File: config.mk
export PLATFORM = asap7
export DESIGN_NAME = video_source_scheduler
export DESIGN_NICKNAME = d
export VERILOG_FILES = /design/src/rtl/video_pkg.sv /design/src/rtl/pixel_position_counter.sv /design/src/rtl/video_source_scheduler.sv
export SDC_FILE = /design/constraint.sdc
export NUM_CORES = 1
export LEC_CHECK = 0
export ABC_AREA = 0
export BUFFER_PORTS_ARGS = -buffer_cell BUFx2_ASAP7_75t_R
export CORE_UTILIZATION = 54
export CORNER = BC
export DETAILED_ROUTE_END_ITERATION = 8
export GPL_ROUTABILITY_DRIVEN = 0
export GPL_TIMING_DRIVEN = 0
export PLACE_DENSITY = 0.95
export SLEW_MARGIN = 15
export SYNTH_ARGS = -nofsm -noshare
export SYNTH_HDL_FRONTEND = slang
export SYNTH_HIERARCHICAL = 1
export SYNTH_MINIMUM_KEEP_SIZE = 0
export SYNTH_SLANG_ARGS = --single-unit
File: constraint.sdc
# times in ps, capacitances in fF
create_clock -name clock -period 740 [get_ports clock]
set_input_delay 37 -clock clock [delete_from_list [all_inputs] [get_ports clock]]
set_output_delay 37 -clock clock [all_outputs]
set_load 3 [all_outputs]
File: src/rtl/video_pkg.sv
// Shared constants and source encodings for the DVI video path.
package video_pkg;

    localparam int unsigned H_PIXELS    = 800;
    localparam int unsigned V_LINES     = 600;
    localparam int unsigned PIXEL_WIDTH = 24;

    // ActiveSrc encodings double as the scheduler state encoding.
    typedef enum logic [1:0] {
        SRC_PATTERN = 2'd0,
        SRC_FEATURE = 2'd1,
        SRC_BLANK   = 2'd2
    } active_src_e;

    localparam logic [PIXEL_WIDTH-1:0] BLACK_PIXEL = 24'h000000;

endpackage

File: src/rtl/pixel_position_counter.sv
// Raster x/y position tracker advancing on each pixel transfer, with a
// last-pixel flag, a one-cycle frame-done pulse and a wrapping frame count.
module pixel_position_counter #(
    parameter int unsigned H_PIXELS        = video_pkg::H_PIXELS,
    parameter int unsigned V_LINES         = video_pkg::V_LINES,
    parameter int unsigned FRAME_CNT_WIDTH = 16
) (
    input  logic                       i_clock,
    input  logic                       i_reset,
    input  logic                       i_transfer,
    output logic [9:0]                 o_pixel_x,
    output logic [9:0]                 o_pixel_y,
    output logic                       o_last_pixel,
    output logic                       o_frame_done,
    output logic [FRAME_CNT_WIDTH-1:0] o_frame_count
);

    localparam logic [9:0] X_LAST = 10'(H_PIXELS - 1);
    localparam logic [9:0] Y_LAST = 10'(V_LINES - 1);

    logic [9:0]                 r_x;
    logic [9:0]                 r_y;
    logic                       r_frame_done;
    logic [FRAME_CNT_WIDTH-1:0] r_frame_count;
    logic                       w_x_last;
    logic                       w_last_pixel;

    assign w_x_last     = (r_x == X_LAST);
    assign w_last_pixel = w_x_last && (r_y == Y_LAST);

    always_ff @(posedge i_clock or posedge i_reset) begin
        if (i_reset) begin
            r_x           <= 10'd0;
            r_y           <= 10'd0;
            r_frame_done  <= 1'b0;
            r_frame_count <= '0;
        end else begin
            r_frame_done <= i_transfer && w_last_pixel;
            if (i_transfer) begin
                if (w_x_last) begin
                    r_x <= 10'd0;
                    r_y <= w_last_pixel ? 10'd0 : r_y + 10'd1;
                end else begin
                    r_x <= r_x + 10'd1;
                end
                if (w_last_pixel) begin
                    r_frame_count <= r_frame_count + FRAME_CNT_WIDTH'(1);
                end
            end
        end
    end

    assign o_pixel_x     = r_x;
    assign o_pixel_y     = r_y;
    assign o_last_pixel  = w_last_pixel;
    assign o_frame_done  = r_frame_done;
    assign o_frame_count = r_frame_count;

endmodule

File: src/rtl/video_source_scheduler.sv
// Frame-synchronous mux between the pattern generator, the feature output
// and a black frame; the source only changes on the last-pixel transfer.
module video_source_scheduler #(
    parameter int unsigned H_PIXELS        = video_pkg::H_PIXELS,
    parameter int unsigned V_LINES         = video_pkg::V_LINES,
    parameter int unsigned PIXEL_WIDTH     = video_pkg::PIXEL_WIDTH,
    parameter int unsigned FRAME_CNT_WIDTH = 16
) (
    input  logic                       clock,
    input  logic                       reset,
    input  logic                       SelReq,
    input  logic                       BlankReq,
    input  logic [PIXEL_WIDTH-1:0]     Src0Video,
    input  logic                       Src0Valid,
    output logic                       Src0Ready,
    input  logic [PIXEL_WIDTH-1:0]     Src1Video,
    input  logic                       Src1Valid,
    output logic                       Src1Ready,
    input  logic                       VideoReady,
    output logic                       VideoValid,
    output logic [PIXEL_WIDTH-1:0]     Video,
    output logic [1:0]                 ActiveSrc,
    output logic [9:0]                 PixelX,
    output logic [9:0]                 PixelY,
    output logic                       FrameStart,
    output logic                       FrameDone,
    output logic [FRAME_CNT_WIDTH-1:0] FrameCount
);

    import video_pkg::*;

    active_src_e            r_state;
    active_src_e            w_state_next;
    logic                   w_video_valid;
    logic [PIXEL_WIDTH-1:0] w_video;
    logic                   w_src0_ready;
    logic                   w_src1_ready;
    logic                   w_transfer;
    logic                   w_last_pixel;

    always_ff @(posedge clock or posedge reset) begin
        if (reset) begin
            r_state <= SRC_PATTERN;
        end else begin
            r_state <= w_state_next;
        end
    end

    always_comb begin
        w_state_next  = r_state;
        w_video_valid = 1'b0;
        w_video       = PIXEL_WIDTH'(BLACK_PIXEL);
        w_src0_ready  = 1'b0;
        w_src1_ready  = 1'b0;

        case (r_state)
            SRC_PATTERN: begin
                w_video_valid = Src0Valid;
                w_video       = Src0Video;
                w_src0_ready  = VideoReady;
            end
            SRC_FEATURE: begin
                w_video_valid = Src1Valid;
                w_video       = Src1Video;
                w_src1_ready  = VideoReady;
            end
            SRC_BLANK: begin
                w_video_valid = 1'b1;
            end
            default: begin
                w_state_next = SRC_PATTERN;
            end
        endcase

        // Handshake is held quiet for the whole time reset is asserted.
        if (reset) begin
            w_video_valid = 1'b0;
            w_video       = '0;
            w_src0_ready  = 1'b0;
            w_src1_ready  = 1'b0;
        end

        w_transfer = w_video_valid && VideoReady;

        if (w_transfer && w_last_pixel) begin
            if (BlankReq) begin
                w_state_next = SRC_BLANK;
            end else if (SelReq) begin
                w_state_next = SRC_FEATURE;
            end else begin
                w_state_next = SRC_PATTERN;
            end
        end
    end

    pixel_position_counter #(
        .H_PIXELS        (H_PIXELS),
        .V_LINES         (V_LINES),
        .FRAME_CNT_WIDTH (FRAME_CNT_WIDTH)
    ) u_position (
        .i_clock       (clock),
        .i_reset       (reset),
        .i_transfer    (w_transfer),
        .o_pixel_x     (PixelX),
        .o_pixel_y     (PixelY),
        .o_last_pixel  (w_last_pixel),
        .o_frame_done  (FrameDone),
        .o_frame_count (FrameCount)
    );

    assign VideoValid = w_video_valid;
    assign Video      = w_video;
    assign Src0Ready  = w_src0_ready;
    assign Src1Ready  = w_src1_ready;
    assign ActiveSrc  = r_state;
    assign FrameStart = (PixelX == 10'd0) && (PixelY == 10'd0);

endmodule

File: asap7_excerpts/config.mk
# Excerpt of asap7/config.mk
# A value set with ?= is a default, which the design's own settings replace.
export DONT_USE_CELLS          = *x1p*_ASAP7* *xp*_ASAP7*
export DONT_USE_CELLS          += SDF* ICG*
export MIN_ROUTING_LAYER       ?= M2
export MIN_CLK_ROUTING_LAYER   ?= M4
export MAX_ROUTING_LAYER       ?= M7
File: asap7_excerpts/tech.lef
# Excerpt of asap7/lef/asap7_tech_1x_201209.lef
LAYER M1
  TYPE ROUTING ;
  DIRECTION VERTICAL ;
  PITCH 0.036 ;
  WIDTH 0.018 ;
END M1
LAYER M2
  TYPE ROUTING ;
  DIRECTION HORIZONTAL ;
  WIDTH 0.018 ;
  PITCH 0.045 0.036 ;
END M2
LAYER M3
  TYPE ROUTING ;
  DIRECTION VERTICAL ;
  PITCH 0.036 ;
  WIDTH 0.018 ;
END M3
LAYER M4
  TYPE ROUTING ;
  DIRECTION HORIZONTAL ;
  PITCH 0.048 ;
  WIDTH 0.024 ;
END M4
LAYER M5
  TYPE ROUTING ;
  DIRECTION VERTICAL ;
  PITCH 0.048 ;
  WIDTH 0.024 ;
END M5
LAYER M6
  TYPE ROUTING ;
  DIRECTION HORIZONTAL ;
  PITCH 0.064 ;
  WIDTH 0.032 ;
END M6
LAYER M7
  TYPE ROUTING ;
  DIRECTION VERTICAL ;
  PITCH 0.064 ;
  WIDTH 0.032 ;
  TYPE ROUTING ;
  DIRECTION VERTICAL ;
END M7
# Excerpt of asap7/lef/asap7sc7p5t_28_R_1x_220121a.lef
SITE asap7sc7p5t
  CLASS CORE ;
  SIZE 0.054 BY 0.270 ;
END asap7sc7p5t
File: asap7_excerpts/setRC.tcl
# Excerpt of asap7/setRC.tcl
# kohm/um and fF/um, for estimates until the routed wires are extracted.
set_layer_rc -layer M2 -resistance 4.62311E-02 -capacitance 1.84542E-01
set_layer_rc -layer M3 -resistance 3.63251E-02 -capacitance 1.53955E-01
set_layer_rc -layer M4 -resistance 2.03083E-02 -capacitance 1.89434E-01
set_layer_rc -layer M5 -resistance 1.93005E-02 -capacitance 1.71593E-01
set_layer_rc -layer M6 -resistance 1.18619E-02 -capacitance 1.76146E-01
set_layer_rc -layer M7 -resistance 1.25311E-02 -capacitance 1.47030E-01
set_wire_rc -signal -resistance 3.23151E-02 -capacitance 1.73323E-01
set_wire_rc -clock -resistance 5.13971E-02 -capacitance 1.44549E-01
File: asap7_excerpts/cells.lib
/* Excerpt of the cell library that the flow read, with its values unchanged. It holds, for a
   selection of cell families, the type with the most instances after synthesis of the first run. It
   also covers part of the worst setup path after synthesis of the first run. Delay tables are given
   for some arcs of that path, cut to the rows and columns near its slews and loads. All files have
   the units and conditions of the first. Other cells, attributes and tables are omitted. */
/* asap7/lib/NLDM/asap7sc7p5t_AO_RVT_FF_nldm_211120.lib.gz */
library (asap7sc7p5t_AO_RVT_FF_nldm_211120) {
  delay_model : table_lookup;
  capacitive_load_unit (1,ff);
  leakage_power_unit : "1pW";
  time_unit : "1ps";
  voltage_unit : "1V";
  input_threshold_pct_fall : 50;
  input_threshold_pct_rise : 50;
  nom_temperature : 0;
  nom_voltage : 0.77;
  output_threshold_pct_fall : 50;
  output_threshold_pct_rise : 50;
  slew_lower_threshold_pct_fall : 10;
  slew_lower_threshold_pct_rise : 10;
  slew_upper_threshold_pct_fall : 90;
  slew_upper_threshold_pct_rise : 90;
  operating_conditions (PVT_0P77V_0C) {
    process : 1;
    temperature : 0;
    voltage : 0.77;
  }
  cell (AO21x1_ASAP7_75t_R) {
    area : 0.08748;
    leakage_power () {
      value : 82.0151;
    }
    pin (Y) {
      direction : output;
      function : "(A1 * A2) + (B)";
    }
    pin (A1) {
      direction : input;
      capacitance : 0.620008;
    }
    pin (A2) {
      direction : input;
      capacitance : 0.634173;
    }
    pin (B) {
      direction : input;
      capacitance : 0.634463;
    }
  }
}
/* asap7/lib/NLDM/asap7sc7p5t_INVBUF_RVT_FF_nldm_220122.lib.gz */
library (asap7sc7p5t_INVBUF_RVT_FF_nldm_211120) {
  lu_table_template (delay_template_7x7_x1) {
    variable_1 : input_net_transition;
    variable_2 : total_output_net_capacitance;
  }
  cell (BUFx3_ASAP7_75t_R) {
    area : 0.08748;
    pin (Y) {
      direction : output;
      function : "A";
      timing () {
        related_pin : "A";
        timing_sense : positive_unate;
        timing_type : combinational;
        cell_fall (delay_template_7x7_x1) {
          index_1 ("5, 10, 20");
          index_2 ("5.76, 11.52");
          values ( \
            "16.5021, 21.2998", \
            "18.1104, 22.91", \
            "21.196, 26.0084" \
          );
        }
      }
    }
    pin (A) {
      direction : input;
      capacitance : 0.693513;
    }
  }
  cell (INVx1_ASAP7_75t_R) {
    area : 0.04374;
    leakage_power () {
      value : 32.6162;
    }
    pin (Y) {
      direction : output;
      function : "!A";
      timing () {
        related_pin : "A";
        timing_sense : negative_unate;
        timing_type : combinational;
        cell_fall (delay_template_7x7_x1) {
          index_1 ("10, 20, 40");
          index_2 ("2.88, 5.76, 11.52");
          values ( \
            "11.3697, 17.9746, 31.2557", \
            "14.3589, 21.2492, 34.4354", \
            "18.6943, 27.2499, 40.9069" \
          );
        }
      }
    }
    pin (A) {
      direction : input;
      capacitance : 0.683716;
    }
  }
}
/* asap7/lib/NLDM/asap7sc7p5t_OA_RVT_FF_nldm_211120.lib.gz */
library (asap7sc7p5t_OA_RVT_FF_nldm_211120) {
  lu_table_template (delay_template_7x7_x1) {
    variable_1 : input_net_transition;
    variable_2 : total_output_net_capacitance;
  }
  cell (OA21x2_ASAP7_75t_R) {
    area : 0.10206;
    pin (Y) {
      direction : output;
      function : "(A1 * B) + (A2 * B)";
      timing () {
        related_pin : "A1";
        timing_sense : positive_unate;
        timing_type : combinational;
        cell_rise (delay_template_7x7_x1) {
          index_1 ("10, 20");
          index_2 ("2.88, 5.76");
          values ( \
            "19.8084, 24.1784", \
            "22.6091, 26.9702" \
          );
        }
      }
    }
    pin (A1) {
      direction : input;
      capacitance : 0.618357;
    }
    pin (A2) {
      direction : input;
      capacitance : 0.64849;
    }
    pin (B) {
      direction : input;
      capacitance : 0.636321;
    }
  }
}
/* asap7/lib/NLDM/asap7sc7p5t_SIMPLE_RVT_FF_nldm_211120.lib.gz */
library (asap7sc7p5t_SIMPLE_RVT_FF_nldm_250407) {
  lu_table_template (delay_template_7x7) {
    variable_1 : input_net_transition;
    variable_2 : total_output_net_capacitance;
  }
  cell (AND2x2_ASAP7_75t_R) {
    area : 0.08748;
    cell_leakage_power : 91.3895;
    leakage_power () {
      value : 91.3895;
    }
    pin (Y) {
      direction : output;
      function : "(A * B)";
      timing () {
        related_pin : "B";
        timing_sense : positive_unate;
        timing_type : combinational;
        cell_rise (delay_template_7x7) {
          index_1 ("5, 10, 20, 40");
          index_2 ("1.44, 2.88, 5.76");
          values ( \
            "14.5526, 17.064, 21.3821", \
            "16.0074, 18.5079, 22.8394", \
            "18.674, 21.1732, 25.5252", \
            "22.2, 24.7497, 29.1523" \
          );
        }
      }
    }
    pin (A) {
      direction : input;
      capacitance : 0.565527;
    }
    pin (B) {
      direction : input;
      capacitance : 0.577011;
    }
  }
  cell (OR5x2_ASAP7_75t_R) {
    area : 0.13122;
    pin (Y) {
      direction : output;
      function : "(A) + (B) + (C) + (D) + (E)";
      timing () {
        related_pin : "D";
        timing_sense : positive_unate;
        timing_type : combinational;
        cell_fall (delay_template_7x7) {
          index_1 ("10, 20");
          index_2 ("1.44, 2.88, 5.76");
          values ( \
            "39.2155, 42.8022, 48.5231", \
            "40.8658, 44.4456, 50.171" \
          );
        }
      }
    }
    pin (A) {
      direction : input;
      capacitance : 0.567263;
    }
    pin (B) {
      direction : input;
      capacitance : 0.522543;
    }
    pin (C) {
      direction : input;
      capacitance : 0.520554;
    }
    pin (D) {
      direction : input;
      capacitance : 0.52043;
    }
    pin (E) {
      direction : input;
      capacitance : 0.562403;
    }
  }
  cell (XNOR2x1_ASAP7_75t_R) {
    area : 0.17496;
    pin (Y) {
      direction : output;
      function : "(A * B) + (!A * !B)";
      timing () {
        related_pin : "B";
        timing_sense : non_unate;
        timing_type : combinational;
        cell_rise (delay_template_7x7) {
          index_1 ("10, 20");
          index_2 ("0.72, 1.44");
          values ( \
            "8.69749, 10.626", \
            "10.4827, 12.7339" \
          );
        }
      }
    }
    pin (A) {
      direction : input;
      capacitance : 1.68122;
    }
    pin (B) {
      direction : input;
      capacitance : 1.69924;
    }
  }
  cell (XNOR2x2_ASAP7_75t_R) {
    area : 0.16038;
    cell_leakage_power : 154.365;
    leakage_power () {
      value : 154.365;
    }
    pin (Y) {
      direction : output;
      function : "(A * B) + (!A * !B)";
    }
    pin (A) {
      direction : input;
      capacitance : 1.08224;
    }
    pin (B) {
      direction : input;
      capacitance : 1.01434;
    }
  }
}
/* asap7/lib/NLDM/asap7sc7p5t_SEQ_RVT_FF_nldm_220123.lib */
library (asap7sc7p5t_SEQ_RVT_FF_nldm_220123) {
  lu_table_template (delay_template_7x7) {
    variable_1 : input_net_transition;
    variable_2 : total_output_net_capacitance;
  }
  cell (DFFASRHQNx1_ASAP7_75t_R) {
    area : 0.37908;
    leakage_power () {
      value : 190.671;
    }
    pin (QN) {
      direction : output;
      function : "IQN";
      timing () {
        related_pin : "CLK";
        timing_sense : non_unate;
        timing_type : rising_edge;
        cell_fall (delay_template_7x7) {
          index_1 ("5, 10, 20");
          index_2 ("0.72, 1.44, 2.88");
          values ( \
            "36.5224, 40.4407, 46.7566", \
            "38.0546, 41.9779, 48.2945", \
            "40.8568, 44.7739, 51.0991" \
          );
        }
      }
    }
    pin (CLK) {
      direction : input;
      capacitance : 0.503152;
    }
    pin (D) {
      direction : input;
      capacitance : 0.623429;
    }
    pin (RESETN) {
      direction : input;
      capacitance : 0.802909;
    }
    pin (SETN) {
      direction : input;
      capacitance : 1.16446;
    }
    ff (IQN,IQNN) {
      clear : "!SETN";
      clocked_on : "CLK";
      next_state : "!D";
      preset : "!RESETN";
    }
  }
}
The excerpt's cells in the synthesized netlist of the first run --
Cells by type:
- AND2x2 | count 54, area 4.724 um2
- INVx1 | count 43, area 1.881 um2
- DFFASRHQNx1 | count 39, area 14.784 um2
- AO21x1 | count 32, area 2.799 um2
- XNOR2x2 | count 22, area 3.528 um2
- OA21x2 | count 5, area 0.510 um2
- XNOR2x1 | count 4, area 0.700 um2
- OR5x2 | count 2, area 0.262 um2
- BUFx3 | count 1, area 0.087 um2
- types not in the excerpt (17) | count 92, area 8.529 um2
- total | count 294, area 37.806 um2

Cell delays on the worst setup path before layout of the first run --
OpenSTA, ideal clock, no wires.
Start of the path: path type reg2reg, launch clock arrival 0.0 ps
Arc by arc:
- DFFASRHQNx1 | arc CLK to QN, edge in and out rise to fall, slew at the input 0.0 ps, load capacitance 0.69 fF, arc delay 34.8 ps
- BUFx3 | arc A to Y, edge in and out fall to fall, slew at the input 14.2 ps, load capacitance 6.43 fF, arc delay 20.0 ps
- INVx2 | arc A to Y, edge in and out fall to rise, slew at the input 13.9 ps, load capacitance 5.97 fF, arc delay 14.0 ps
- AND3x1 | arc A to Y, edge in and out rise to rise, slew at the input 20.3 ps, load capacitance 1.22 fF, arc delay 21.7 ps
- OA21x2 | arc A1 to Y, edge in and out rise to rise, slew at the input 12.2 ps, load capacitance 3.58 fF, arc delay 21.5 ps
- AND2x2 | arc B to Y, edge in and out rise to rise, slew at the input 15.0 ps, load capacitance 2.41 fF, arc delay 19.0 ps
- INVx1 | arc A to Y, edge in and out rise to fall, slew at the input 11.4 ps, load capacitance 3.06 fF, arc delay 12.2 ps
- OR5x1 | arc A to Y, edge in and out fall to fall, slew at the input 17.2 ps, load capacitance 1.78 fF, arc delay 32.0 ps
- OR5x2 | arc D to Y, edge in and out fall to fall, slew at the input 17.3 ps, load capacitance 4.73 fF, arc delay 47.7 ps
- OR4x1 | arc D to Y, edge in and out fall to fall, slew at the input 22.9 ps, load capacitance 1.70 fF, arc delay 31.9 ps
- XNOR2x1 | arc B to Y, edge in and out fall to rise, slew at the input 15.3 ps, load capacitance 0.62 fF, arc delay 9.4 ps
At the end point: arrival 264.1 ps, required time 724.6 ps, slack 460.5 ps

==> out/results.tsv, run 1 <==
stage	metric	value	unit
floorplan	Die ar.	107.5	um^2
clock_tree	htree depth	2	
pwr	Total Power	0.1924	mW
floorplan	I/O pin count	122	
cells_and_area	fin util	0.7561	
sta	Min Hold Slack	7.436	ps
grt	vias in the first global route	2910	
clock_tree	post-CTS setup buffers	0	
route	final wirelength	876	um
cells_and_area	commonest non-fill, non-tap cell in the layout	BUFx2	
worst_hold_path	Worst Min Path Start	BlankReq	
critical_path	CP arrival	323	ps
clock_tree	Clock Root Buffer	BUFx2	
cells_and_area	filler instances	323	
route	vias	3235	
synth	synthesized flop and latch total	39	
synth	Mapped Cells	294	
sta	maximum clock rate	3383	MHz
synth	sequential area share after synthesis	0.3911	
pwr	pwr/cell area	3779	nW/um^2
critical_path	nature of the critical path endpoint	flip-flop	
route	vias per cell	6.209	
sta	crit share post-route	0.3994	
cells_and_area	P&R area growth vs syn	34.71	%
critical_path	Critical Path RT	767	ps
pwr	VDD IR max	1.514	mV
clock_tree	CTS tree	built	
grt	GRT Total Usage	0.09749	
cells_and_area	register area	14.78	um^2
route	DRC Markers	0	
sta	Final Hold Vio Count	0	
clock_tree	clock buffer depth	2	
cells_and_area	fin nets	515	
grt	first-pass GRT wire length	1371	um
clock_tree	clk sinks	39	
synth	Distinct cells, synth	26	
critical_path	reg-to-reg slack, setup	444	ps
sta	setup_tns	0	ps
sta	Pins Over Slew Limit	0	
floorplan	Row Count	30	
critical_path	logic depth of the worst register-to-register path	10	
critical_path	RR Startpoint	ActiveSrc[0]$_DFFE_PP0P_	
worst_hold_path	HP Class	input port to flip-flop	
synth	share of Yosys cell area claimed by the top area cell type	0.3911	
route	M3 wire len	409	um
floorplan	area of the core	67.36	um^2
clock_tree	CTS Buf Count	5	
synth	syn_area_per_cell	0.1286	um^2
route	routed length on M2	301	um
place	dpl hpwl	733.8	um
route	drt first pass iters	3	
route	WL per Instance	1.681	um
floorplan	Die Y	10.37	um
sta	RSZ-0062 raised after global routing	no	
place	dpl cell area	49.99	um^2
synth	Yosys top cell by area	DFFASRHQNx1	
grt	pin count of the biggest net entering global routing	38	
floorplan	Die Width	10.37	um
worst_hold_path	Hold EP	ActiveSrc[1]$_DFFE_PP0P_	
place	Port Buffers	121	
cells_and_area	share of cells above drive strength 1	0.5184	
sta	actual slew at the worst max-slew pin	225.1	ps
status	status	completed	
cells_and_area	design area	50.93	um^2
floorplan	initial core utilization	0.5613	
sta	clock skew	5.381	ps
critical_path	Max FO, Critical Path	10	
synth	yosys warns	33	
synth	synthesized area	37.81	um^2
critical_path	Worst setup SP type	flip-flop	
critical_path	reg2reg end	u_position/o_frame_count[12]$_DFFE_PP0P_	
clock_tree	clk slew on worst S/H paths	30	ps
route	Final ANT Viol Nets	0	
critical_path	worst setup path startpoint	ActiveSrc[0]$_DFFE_PP0P_	
grt	gr ovfl total	0	
route	Iter 0 DRT Violations	40	
cells_and_area	most frequent cells in the layout	136 x BUFx2, 54 x AND2x2, 43 x INVx1	
critical_path	Worst Setup Path Type	flip-flop to flip-flop	
run	Max-Cap Viols	0	
sta	min cycle time layout	295.6	ps
worst_hold_path	Hold Crit Depth	2	
route	M4 WL	109	um
cells_and_area	antenna diode count	0	
pwr	Lkg Pwr	30.49	nW
sta	final setup fails	0	
cells_and_area	area of the multi-input gates	20.19	um^2
synth	Synth area leaders	DFFASRHQNx1 39%, AND2x2 12%, XNOR2x2 9.3%	
sta	worst rel slew slack	0.2967	
clock_tree	worst skew pair latency	42	ps
-- cell families (layout without fill, tap and decap cells) --
group / count (synthesis) / in the layout / share of synthesized area
xor gates and xnor gates: 26 / 26 / 0.1118
other: 2 / 39 / 0.002314
buffers and inverters: 55 / 185 / 0.07250
and+or+nand+nor: 130 / 130 / 0.3193
AOI/OAI and AO/OA: 42 / 42 / 0.1030
DFF: 39 / 39 / 0.3911
-- synth_stat cells --
cell type    number
AND2x2           54
AND3x1            9
AND4x1            1
AND5x1            2
AO21x1           32
BUFx2             9
BUFx3             1
DFFASRHQNx1      39
INVx1            43
INVx2             2
NAND2x1           5
NOR2x1           16
NOR2x2            1
OA211x2           2
OA21x2            5
OAI21x1           3
OR2x2             6
OR3x1            10
OR3x2             4
OR4x1            11
OR4x2             1
OR5x1             8
OR5x2             2
TIEHIx1           2
XNOR2x1           4
XNOR2x2          22
-- layout make-up --
cell class                 count  share of cell area
multi-input combinational    198              0.3965
sequential                    39              0.2903
timing repair buffer         122              0.1746
inverter                      45             0.03922
tap                           60             0.03435
tie                           39             0.03350
buffer                        10             0.01460
clock inverter                 3            0.009734
clock buffer                   5            0.007157
-- state kept, by name, indices dropped and copies added, names as in the netlist --
| register | count |
|---|---|
| u_position/o_pixel_y | 10 |
| u_position/o_frame_count | 16 |
| u_position/o_pixel_x | 10 |
| ActiveSrc | 2 |
| u_position/o_frame_done | 1 |
-- through the flow --
| step | instances | setup slack (ps) |
|---|---|---|
| floorplan | 331 | 460.5 |
| global placement | 512 | 453.4 |
| detailed placement | 512 | 451.4 |
| CTS | 521 | 446.3 |
| global route | 521 | 435.0 |
| finish | 521 | 444.4 |
-- routing by layer --
layer / part of all wire / vias to the layer above / GRT usage
M5: 0.064 / 0 / 0.03946
M1: - / 1241 / -
M3: 0.47 / 256 / 0.1898
M7: 0 / - / 0
M2: 0.34 / 1669 / 0.2070
M4: 0.12 / 69 / 0.04277
M6: 0 / 0 / 0
-- worst max-delay path: stages, from the launching register on --
cell and delay, ps:
DFFASRHQNx1 43, BUFx3 20, INVx2 16, AND3x1 24, OA21x2 19, AND2x2 18, INVx1 14, OR5x1 35
OR5x2 49, OR4x1 32, XNOR2x1 10
-- repair_timing --
action | in CTS | in global routing
resized for setup | 0 | 0
hold buffers | 1 | 0
endpoints found under the hold margin | 2 | 0
-- worst max-delay path by stage --
stage / to / slack [ps] / depth (start not counted)
final: u_position/o_frame_count[12]$_DFFE_PP0P_ / 444 / 10
after global placement: u_position/o_frame_count[15]$_DFFE_PP0P_ / 453 / 10
after detailed placement: u_position/o_frame_count[15]$_DFFE_PP0P_ / 451 / 10
after global routing: u_position/o_frame_count[15]$_DFFE_PP0P_ / 435 / 10
after floorplan: u_position/o_frame_count[12]$_DFFE_PP0P_ / 460 / 10
after CTS: u_position/o_frame_count[15]$_DFFE_PP0P_ / 446 / 10
-- where the power goes --
group          leakage, nW  total, mW  switching [mW]  internal (mW)
combinational         25.6     0.0702          0.0353         0.0348
clock                0.431     0.0427          0.0301         0.0125
sequential            4.42     0.0796          0.0109         0.0687
total                 30.5      0.192          0.0763          0.116
Note: power is estimated with default switching activity, not from simulation.
==> run 2: changes to the inputs <==
--- a/config.mk
+++ b/config.mk
@@ -5,14 +5,14 @@
 export SDC_FILE = /design/constraint.sdc
 export NUM_CORES = 1
 export LEC_CHECK = 0
-export ABC_AREA = 0
+export ABC_AREA = 1
 export BUFFER_PORTS_ARGS = -buffer_cell BUFx2_ASAP7_75t_R
-export CORE_UTILIZATION = 54
+export CORE_UTILIZATION = 52
 export CORNER = BC
 export DETAILED_ROUTE_END_ITERATION = 8
 export GPL_ROUTABILITY_DRIVEN = 0
 export GPL_TIMING_DRIVEN = 0
-export PLACE_DENSITY = 0.95
+export PLACE_DENSITY = 0.93
 export SLEW_MARGIN = 15
 export SYNTH_ARGS = -nofsm -noshare
 export SYNTH_HDL_FRONTEND = slang
==> constraint.sdc (replaced) <==
# times in ps, capacitances in fF
create_clock -name clock -period 290 [get_ports clock]
set_input_delay 14.5 -clock clock [delete_from_list [all_inputs] [get_ports clock]]
set_output_delay 14.5 -clock clock [all_outputs]
set_load 3 [all_outputs]
==> run 2 against run 1 <==
Net effect:
- synthesized cell count grew 16%
- via count rose by 9.6%
- combinational power grew 120%
- synthesized area grew 21%
- maximum frequency up 7.0%
- first-iteration DRC count up 30%
- sequential share of layout area down 4.1 points
- critical path depth stayed put
- sequential cell count stayed put
- final cell count grew 11%
- utilization decreased by 6.6 points
- worst hold slack got worse by 3.8 ps
- critical endpoint is now u_position/o_frame_count[1]$_DFFE_PP0P_
==> out/results.tsv, run 2 <==
stage	metric	value	unit	change
status	status	completed		
critical_path	nature of the critical path endpoint	flip-flop		
worst_hold_path	HP Class	input port to flip-flop		
critical_path	RR Startpoint	ActiveSrc[1]$_DFFE_PP0P_		
sta	Pins Over Slew Limit	0		unchanged
synth	syn_area_per_cell	0.1339	um^2	+4.2%
critical_path	Worst setup SP type	flip-flop		
clock_tree	worst skew pair latency	39	ps	-2 ps
place	Port Buffers	121		unchanged
sta	RSZ-0062 raised after global routing	no		
sta	final setup fails	0		unchanged
floorplan	Die Y	11.39	um	+9.8%
clock_tree	post-CTS setup buffers	0		unchanged
route	DRC Markers	0		unchanged
cells_and_area	antenna diode count	0		unchanged
critical_path	Worst Setup Path Type	flip-flop to flip-flop		
clock_tree	clk slew on worst S/H paths	25	ps	-5 ps
floorplan	I/O pin count	122		unchanged
pwr	VDD IR max	3.564	mV	+140%
route	WL per Instance	1.729	um	+2.8%
clock_tree	clock buffer depth	2		unchanged
clock_tree	htree depth	2		unchanged
worst_hold_path	Worst Min Path Start	SelReq		
critical_path	worst path buffer plus inverter count	2		-1
cells_and_area	fin nets	565		+9.7%
cells_and_area	P&R area growth vs syn	29.22	%	
cells_and_area	most frequent cells in the layout	136 x BUFx2, 47 x INVx1, 39 x DFFASRHQNx1, 39 x TIEHIx1, 38 x NOR2x1		
clock_tree	CTS resizes	0		unchanged
synth	most frequent cell after synthesis	INVx1		
route	drt first pass iters	3		unchanged
synth	synthesized flop and latch total	39		unchanged
synth	Synth area leaders	DFFASRHQNx1 32%, XOR2x2 7.4%, NOR2x1 7.3%		
sta	setup_tns	0	ps	unchanged
cells_and_area	max reg flops	16		unchanged
grt	pin count of the biggest net entering global routing	38		unchanged
place	dpl hpwl	831.3	um	+13%
critical_path	Worst path max stage delay	63	ps	+14 ps
sta	worst rel slew slack	0.2792		-0.01745
synth	Yosys top cell by area	DFFASRHQNx1		
sta	Final Hold Vio Count	0		unchanged
pwr	Lkg Pwr	35.51	nW	+16%
critical_path	Crit path max-delay family	simple AND/OR/NAND/NOR gates		
place	dpl cells	568		+11%
floorplan	area of the core	85.76	um^2	+27%
sta	crit share post-route	0.9522		+0.5528
critical_path	Critical Path RT	318	ps	-449 ps
cells_and_area	design area	59.19	um^2	+16%
worst_hold_path	Hold Crit Depth	5		+3
floorplan	Die Width	11.39	um	+9.8%
pwr	Total Power	0.4739	mW	+150%
critical_path	Max FO, Critical Path	10		unchanged
route	Iter 0 DRT Violations	52		+30%
route	vias	3547		+9.6%
floorplan	initial core utilization	0.5342		-0.02709
critical_path	Slowest cell on crit path	DFFASRHQNx1		
synth	share of Yosys cell area claimed by the top area cell type	0.3227		-0.06833
clock_tree	Clock Root Buffer	BUFx2		
grt	first-pass GRT wire length	1590	um	+16%
cells_and_area	commonest non-fill, non-tap cell in the layout	BUFx2		
route	final wirelength	1001	um	+14%
run	Max-Cap Viols	0		unchanged
cells_and_area	share of cells above drive strength 1	0.4344		-0.08400
sta	actual slew at the worst max-slew pin	230.6	ps	+5.583 ps
route	vias per cell	6.126		-1.3%
route	Final ANT Viol Nets	0		unchanged
place	dpl cell area	58.23	um^2	+16%
critical_path	CP cell instances	NAND3x1 -> AOI21x1 -> BUFx12f -> NAND2x2 -> NOR2x2 -> NAND3x2 -> NOR2x2 -> BUFx12f -> NAND3x1 -> XOR2x1		
grt	vias in the first global route	3472		+19%
synth	Async SR Flop Fraction	1.000		unchanged
synth	sequential area share after synthesis	0.3227		-0.06833
critical_path	Levels on crit path	10		unchanged
clock_tree	# hold bufs at CTS	3		+2
critical_path	logic depth of the worst register-to-register path	10		unchanged
clock_tree	CTS Buf Count	5		unchanged
synth	most common library cells after synthesis	47 x INVx1, 39 x DFFASRHQNx1, 38 x NOR2x1		
synth	Distinct cells, synth	34		+31%
grt	gr ovfl total	0		unchanged
synth	ys flop type	DFFASRHQNx1		
pwr	pwr/cell area	8006	nW/um^2	+110%
critical_path	reg2reg end	u_position/o_frame_count[1]$_DFFE_PP0P_		
floorplan	Die ar.	129.6	um^2	+21%
clock_tree	clk sinks	39		unchanged
synth	synthesized area	45.81	um^2	+21%
sta	clock skew	3.856	ps	-1.526 ps
synth	yosys warns	33		unchanged
worst_hold_path	Hold EP	ActiveSrc[0]$_DFFE_PP0P_		
synth	Mapped Cells	342		+16%
sta	maximum clock rate	3621	MHz	+7.0%
cells_and_area	Non-Filler Instances	579		+11%
critical_path	CP arrival	304	ps	-19 ps
grt	GRT Total Usage	0.09557		-0.001928
sta	min cycle time layout	276.1	ps	-19.43 ps
clock_tree	CTS tree	built		
critical_path	worst setup path startpoint	ActiveSrc[1]$_DFFE_PP0P_		
critical_path	reg-to-reg slack, setup	14	ps	-431 ps
floorplan	Row Count	34		+13%
==> run 2: stage by stage <==
step | worst slack, ps | hold WS (ps) | util
CTS | 15.56 | 3.630 | 0.6902
finish | 13.85 | 3.670 | 0.6902
global placement | 24.88 | 31.01 | 0.6790
floorplan | 37.33 | 16.10 | -
detailed placement | 18.62 | 31.16 | 0.6790
global route | 1.749 | 2.205 | 0.6902
==> run 2: metal layers <==
layer / global-route usage / wire length, um / up-vias
M5: 0.02483 / 31 / 0
M1: - / - / 1382
M3: 0.1997 / 474 / 202
M2: 0.2046 / 362 / 1931
M4: 0.03609 / 133 / 32
M7: 0 / 0 / -
M6: 0 / 0 / 0
==> run 2: worst max path at each step <==
stage                                               end  slack (ps)
2_1_floorplan   u_position/o_frame_count[1]$_DFFE_PP0P_          37
3_3_place_gp    u_position/o_frame_count[1]$_DFFE_PP0P_          25
3_5_place_dp    u_position/o_frame_count[1]$_DFFE_PP0P_          19
4_1_cts        u_position/o_frame_count[10]$_DFFE_PP0P_          16
5_1_grt         u_position/o_frame_count[1]$_DFFE_PP0P_           2
6_report        u_position/o_frame_count[1]$_DFFE_PP0P_          14
==> run 2: area by class of cell <==
cell class,instances,area [um^2]
buffer,9,1.123
clock buffer,8,0.7436
fill,447,26.56
inverter,58,2.785
multi-input combinational,234,27.03
sequential,39,14.78
tap,68,1.983
tie,39,1.706
timing repair buffer,124,9.040
==> run 2: cells by family after synthesis <==
kind of cell | Yosys count | synth area share
AO/OA/AOI/OAI | 66 | 0.1722
XOR/XNOR | 26 | 0.09230
flip-flops | 39 | 0.3227
AND/OR/NAND/NOR | 142 | 0.3256
other | 2 | 0.001910
buffers and inverters | 67 | 0.08530
==> run 2: power by group <==
part	internal (mW)	switching, mW	leakage, nW	total [mW]
Clock	0.0554	0.0680	0.533	0.123
Sequential	0.172	0.0212	4.51	0.194
Combinational	0.0716	0.0853	30.5	0.157
==> run 2: worst register-to-register path: cells and delay by family, from the launching register on <==
| kind | cells | stage delay, ps |
|---|---|---|
| simple gates | 6 | 116 |
| compound gates | 1 | 25 |
| xor+xnor | 1 | 18 |
| flops | 1 | 63 |
| buf+inv | 2 | 43 |
==> run 3: changes to the inputs <==
--- a/config.mk
+++ b/config.mk
@@ -7,6 +7,7 @@
 export LEC_CHECK = 0
 export ABC_AREA = 1
 export BUFFER_PORTS_ARGS = -buffer_cell BUFx2_ASAP7_75t_R
+export CORE_ASPECT_RATIO = 1.1
 export CORE_UTILIZATION = 52
 export CORNER = BC
 export DETAILED_ROUTE_END_ITERATION = 8
==> run 3 against run 2 <==
Net effect:
- non-clock buffer count stayed put
- total power decreased by 0.12%
- largest power group unchanged
- register-to-register slack improved by 2 ps
- die area about the same
- critical path type unchanged
- critical endpoint unchanged
- via count is 0.25% lower
- sequential cell count is the same
==> out/results.tsv, run 3 (same netlist as run 2, synthesis figures left out) <==
stage	metric	value	unit	change
cells_and_area	fin nets	565		unchanged
grt	GRT Total Usage	0.09556		about the same
clock_tree	clock buffer depth	2		unchanged
floorplan	Die Width	10.95	um	-3.8%
status	status	completed		
route	WL per Instance	1.696	um	-1.9%
critical_path	reg2reg end	u_position/o_frame_count[1]$_DFFE_PP0P_		
place	dpl cells	572		+0.70%
critical_path	Worst setup SP type	flip-flop		
grt	gr ovfl total	0		unchanged
sta	worst rel slew slack	0.2651		-0.01412
grt	pin count of the biggest net entering global routing	38		unchanged
clock_tree	# hold bufs at CTS	3		unchanged
clock_tree	post-CTS setup buffers	0		unchanged
route	DRC Markers	0		unchanged
floorplan	Die Y	11.84	um	+4.0%
critical_path	Crit path max-delay family	simple AND/OR/NAND/NOR gates		
sta	Final Hold Vio Count	0		unchanged
pwr	Lkg Pwr	35.53	nW	about the same
critical_path	CP arrival	301	ps	-3 ps
clock_tree	Clock Root Buffer	BUFx2		
pwr	pwr/cell area	7979	nW/um^2	-0.34%
sta	actual slew at the worst max-slew pin	235.2	ps	+4.517 ps
cells_and_area	commonest non-fill, non-tap cell in the layout	BUFx2		
critical_path	logic depth of the worst register-to-register path	10		unchanged
pwr	Total Power	0.4734	mW	-0.12%
sta	clock skew	3.648	ps	-0.2073 ps
critical_path	Slowest cell on crit path	DFFASRHQNx1		
pwr	NetSw	0.1761	mW	+0.91%
floorplan	area of the core	86.61	um^2	+0.99%
critical_path	Max FO, Critical Path	10		unchanged
clock_tree	clk slew on worst S/H paths	25	ps	about the same
sta	crit share post-route	0.9447		-0.007554
sta	setup_tns	0	ps	unchanged
place	Port Buffers	121		unchanged
pwr	Reg power frac	0.410		+0.002
critical_path	CP cell instances	NAND3x1 -> AOI21x1 -> BUFx12f -> NAND2x2 -> NOR2x2 -> NAND3x2 -> NOR2x2 -> BUFx12f -> NAND3x1 -> XOR2x1		
worst_hold_path	Hold EP	ActiveSrc[0]$_DFFE_PP0P_		
worst_hold_path	Worst Min Path Start	SelReq		
cells_and_area	area of the multi-input gates	27.03	um^2	unchanged
grt	first-pass GRT wire length	1609	um	+1.2%
floorplan	Die ar.	129.7	um^2	about the same
cells_and_area	fin util	0.6850		-0.005224
clock_tree	CTS Buf Count	5		unchanged
critical_path	Critical Path RT	317	ps	about the same
critical_path	RR Startpoint	ActiveSrc[1]$_DFFE_PP0P_		
clock_tree	CTS tree	built		
route	Final ANT Viol Nets	0		unchanged
critical_path	worst setup path startpoint	ActiveSrc[1]$_DFFE_PP0P_		
clock_tree	CTS resizes	0		unchanged
sta	Pins Over Slew Limit	0		unchanged
route	drt first pass iters	4		+1
critical_path	worst path buffer plus inverter count	2		unchanged
worst_hold_path	HP Class	input port to flip-flop		
cells_and_area	P&R area growth vs syn	29.50	%	
floorplan	initial core utilization	0.5290		-0.005212
critical_path	Levels on crit path	10		unchanged
run	Max-Cap Viols	0		unchanged
clock_tree	htree depth	2		unchanged
pwr	switch share	0.3720		+0.003783
cells_and_area	antenna diode count	0		unchanged
sta	maximum clock rate	3650	MHz	+0.80%
sta	RSZ-0062 raised after global routing	no		
route	vias per cell	6.069		-0.94%
pwr	Internal	0.2973	mW	-0.71%
clock_tree	clk sinks	39		unchanged
cells_and_area	filler instances	439		-1.8%
grt	vias in the first global route	3461		-0.32%
cells_and_area	share of cells above drive strength 1	0.4344		unchanged
route	Iter 0 DRT Violations	76		+46%
floorplan	I/O pin count	122		unchanged
pwr	Comb pwr share	0.332		about the same
cells_and_area	register area	14.78	um^2	unchanged
route	vias	3538		-0.25%
place	dpl hpwl	825.2	um	-0.73%
critical_path	Worst Setup Path Type	flip-flop to flip-flop		
pwr	clock share of power	0.258		-0.003
critical_path	nature of the critical path endpoint	flip-flop		
route	final wirelength	989	um	-1.2%
pwr	VDD IR max	3.542	mV	-0.61%
sta	Min Hold Slack	4.274	ps	+0.6047 ps
clock_tree	worst skew pair latency	39	ps	about the same
cells_and_area	max reg flops	16		unchanged
critical_path	reg-to-reg slack, setup	16	ps	+2 ps
sta	min cycle time layout	274.0	ps	-2.191 ps
critical_path	Worst path max stage delay	63	ps	about the same
sta	final setup fails	0		unchanged
floorplan	Row Count	36		+5.9%
cells_and_area	Non-Filler Instances	583		+0.69%
worst_hold_path	Hold Crit Depth	5		unchanged
cells_and_area	most frequent cells in the layout	135 x BUFx2, 47 x INVx1, 39 x DFFASRHQNx1, 39 x TIEHIx1, 38 x NOR2x1		
run 3: through the flow:
stage	setup slack, ps	cell area, um^2
2_1_floorplan	37.33	47.43
3_3_place_gp	26.18	58.35
3_5_place_dp	21.65	58.35
4_1_cts	18.92	59.33
5_1_grt	6.241	59.33
6_report	16.04	59.33
run 3: worst max path at each step:
stage | slack (ps) | endpoint
after floorplan | 37 | u_position/o_frame_count[1]$_DFFE_PP0P_
after global placement | 26 | u_position/o_frame_count[1]$_DFFE_PP0P_
after detailed placement | 22 | u_position/o_frame_count[10]$_DFFE_PP0P_
after CTS | 19 | u_position/o_frame_count[1]$_DFFE_PP0P_
after global routing | 6 | u_position/o_frame_count[1]$_DFFE_PP0P_
final | 16 | u_position/o_frame_count[1]$_DFFE_PP0P_
run 3: cell type report:
type                            instances  share of cell area
Inverter                               58             0.04694
Sequential cell                        39              0.2492
Buffer                                  9             0.01892
Multi-Input combinational cell        234              0.4556
Tap cell                               72             0.03539
Clock inverter                          1            0.001475
Tie cell                               39             0.02875
Clock buffer                            7             0.01130
Timing Repair Buffer                  124              0.1524
run 3: worst min-delay path, delay by kind of cell:
kind          cells  cell delay, ps
buf+inv           2              16
simple gates      3              27
run 3: power by group through the flow:
stage	logic, mW	registers, mW	clock network, mW
global placement	0.154	0.199	0
CTS	0.158	0.194	0.123
detailed placement	0.157	0.199	0
global route	0.165	0.196	0.129
finish	0.157	0.194	0.122
floorplan	0.109	0.197	0
run 3: per-layer routing:
layer | track usage | wire, um | up-vias
M1 | - | - | 1381
M2 | 0.1995 | 352 | 1848
M3 | 0.2040 | 496 | 234
M4 | 0.02826 | 80 | 75
M5 | 0.03373 | 59 | 0
M6 | 0 | 0 | 0
M7 | 0 | 0 | -
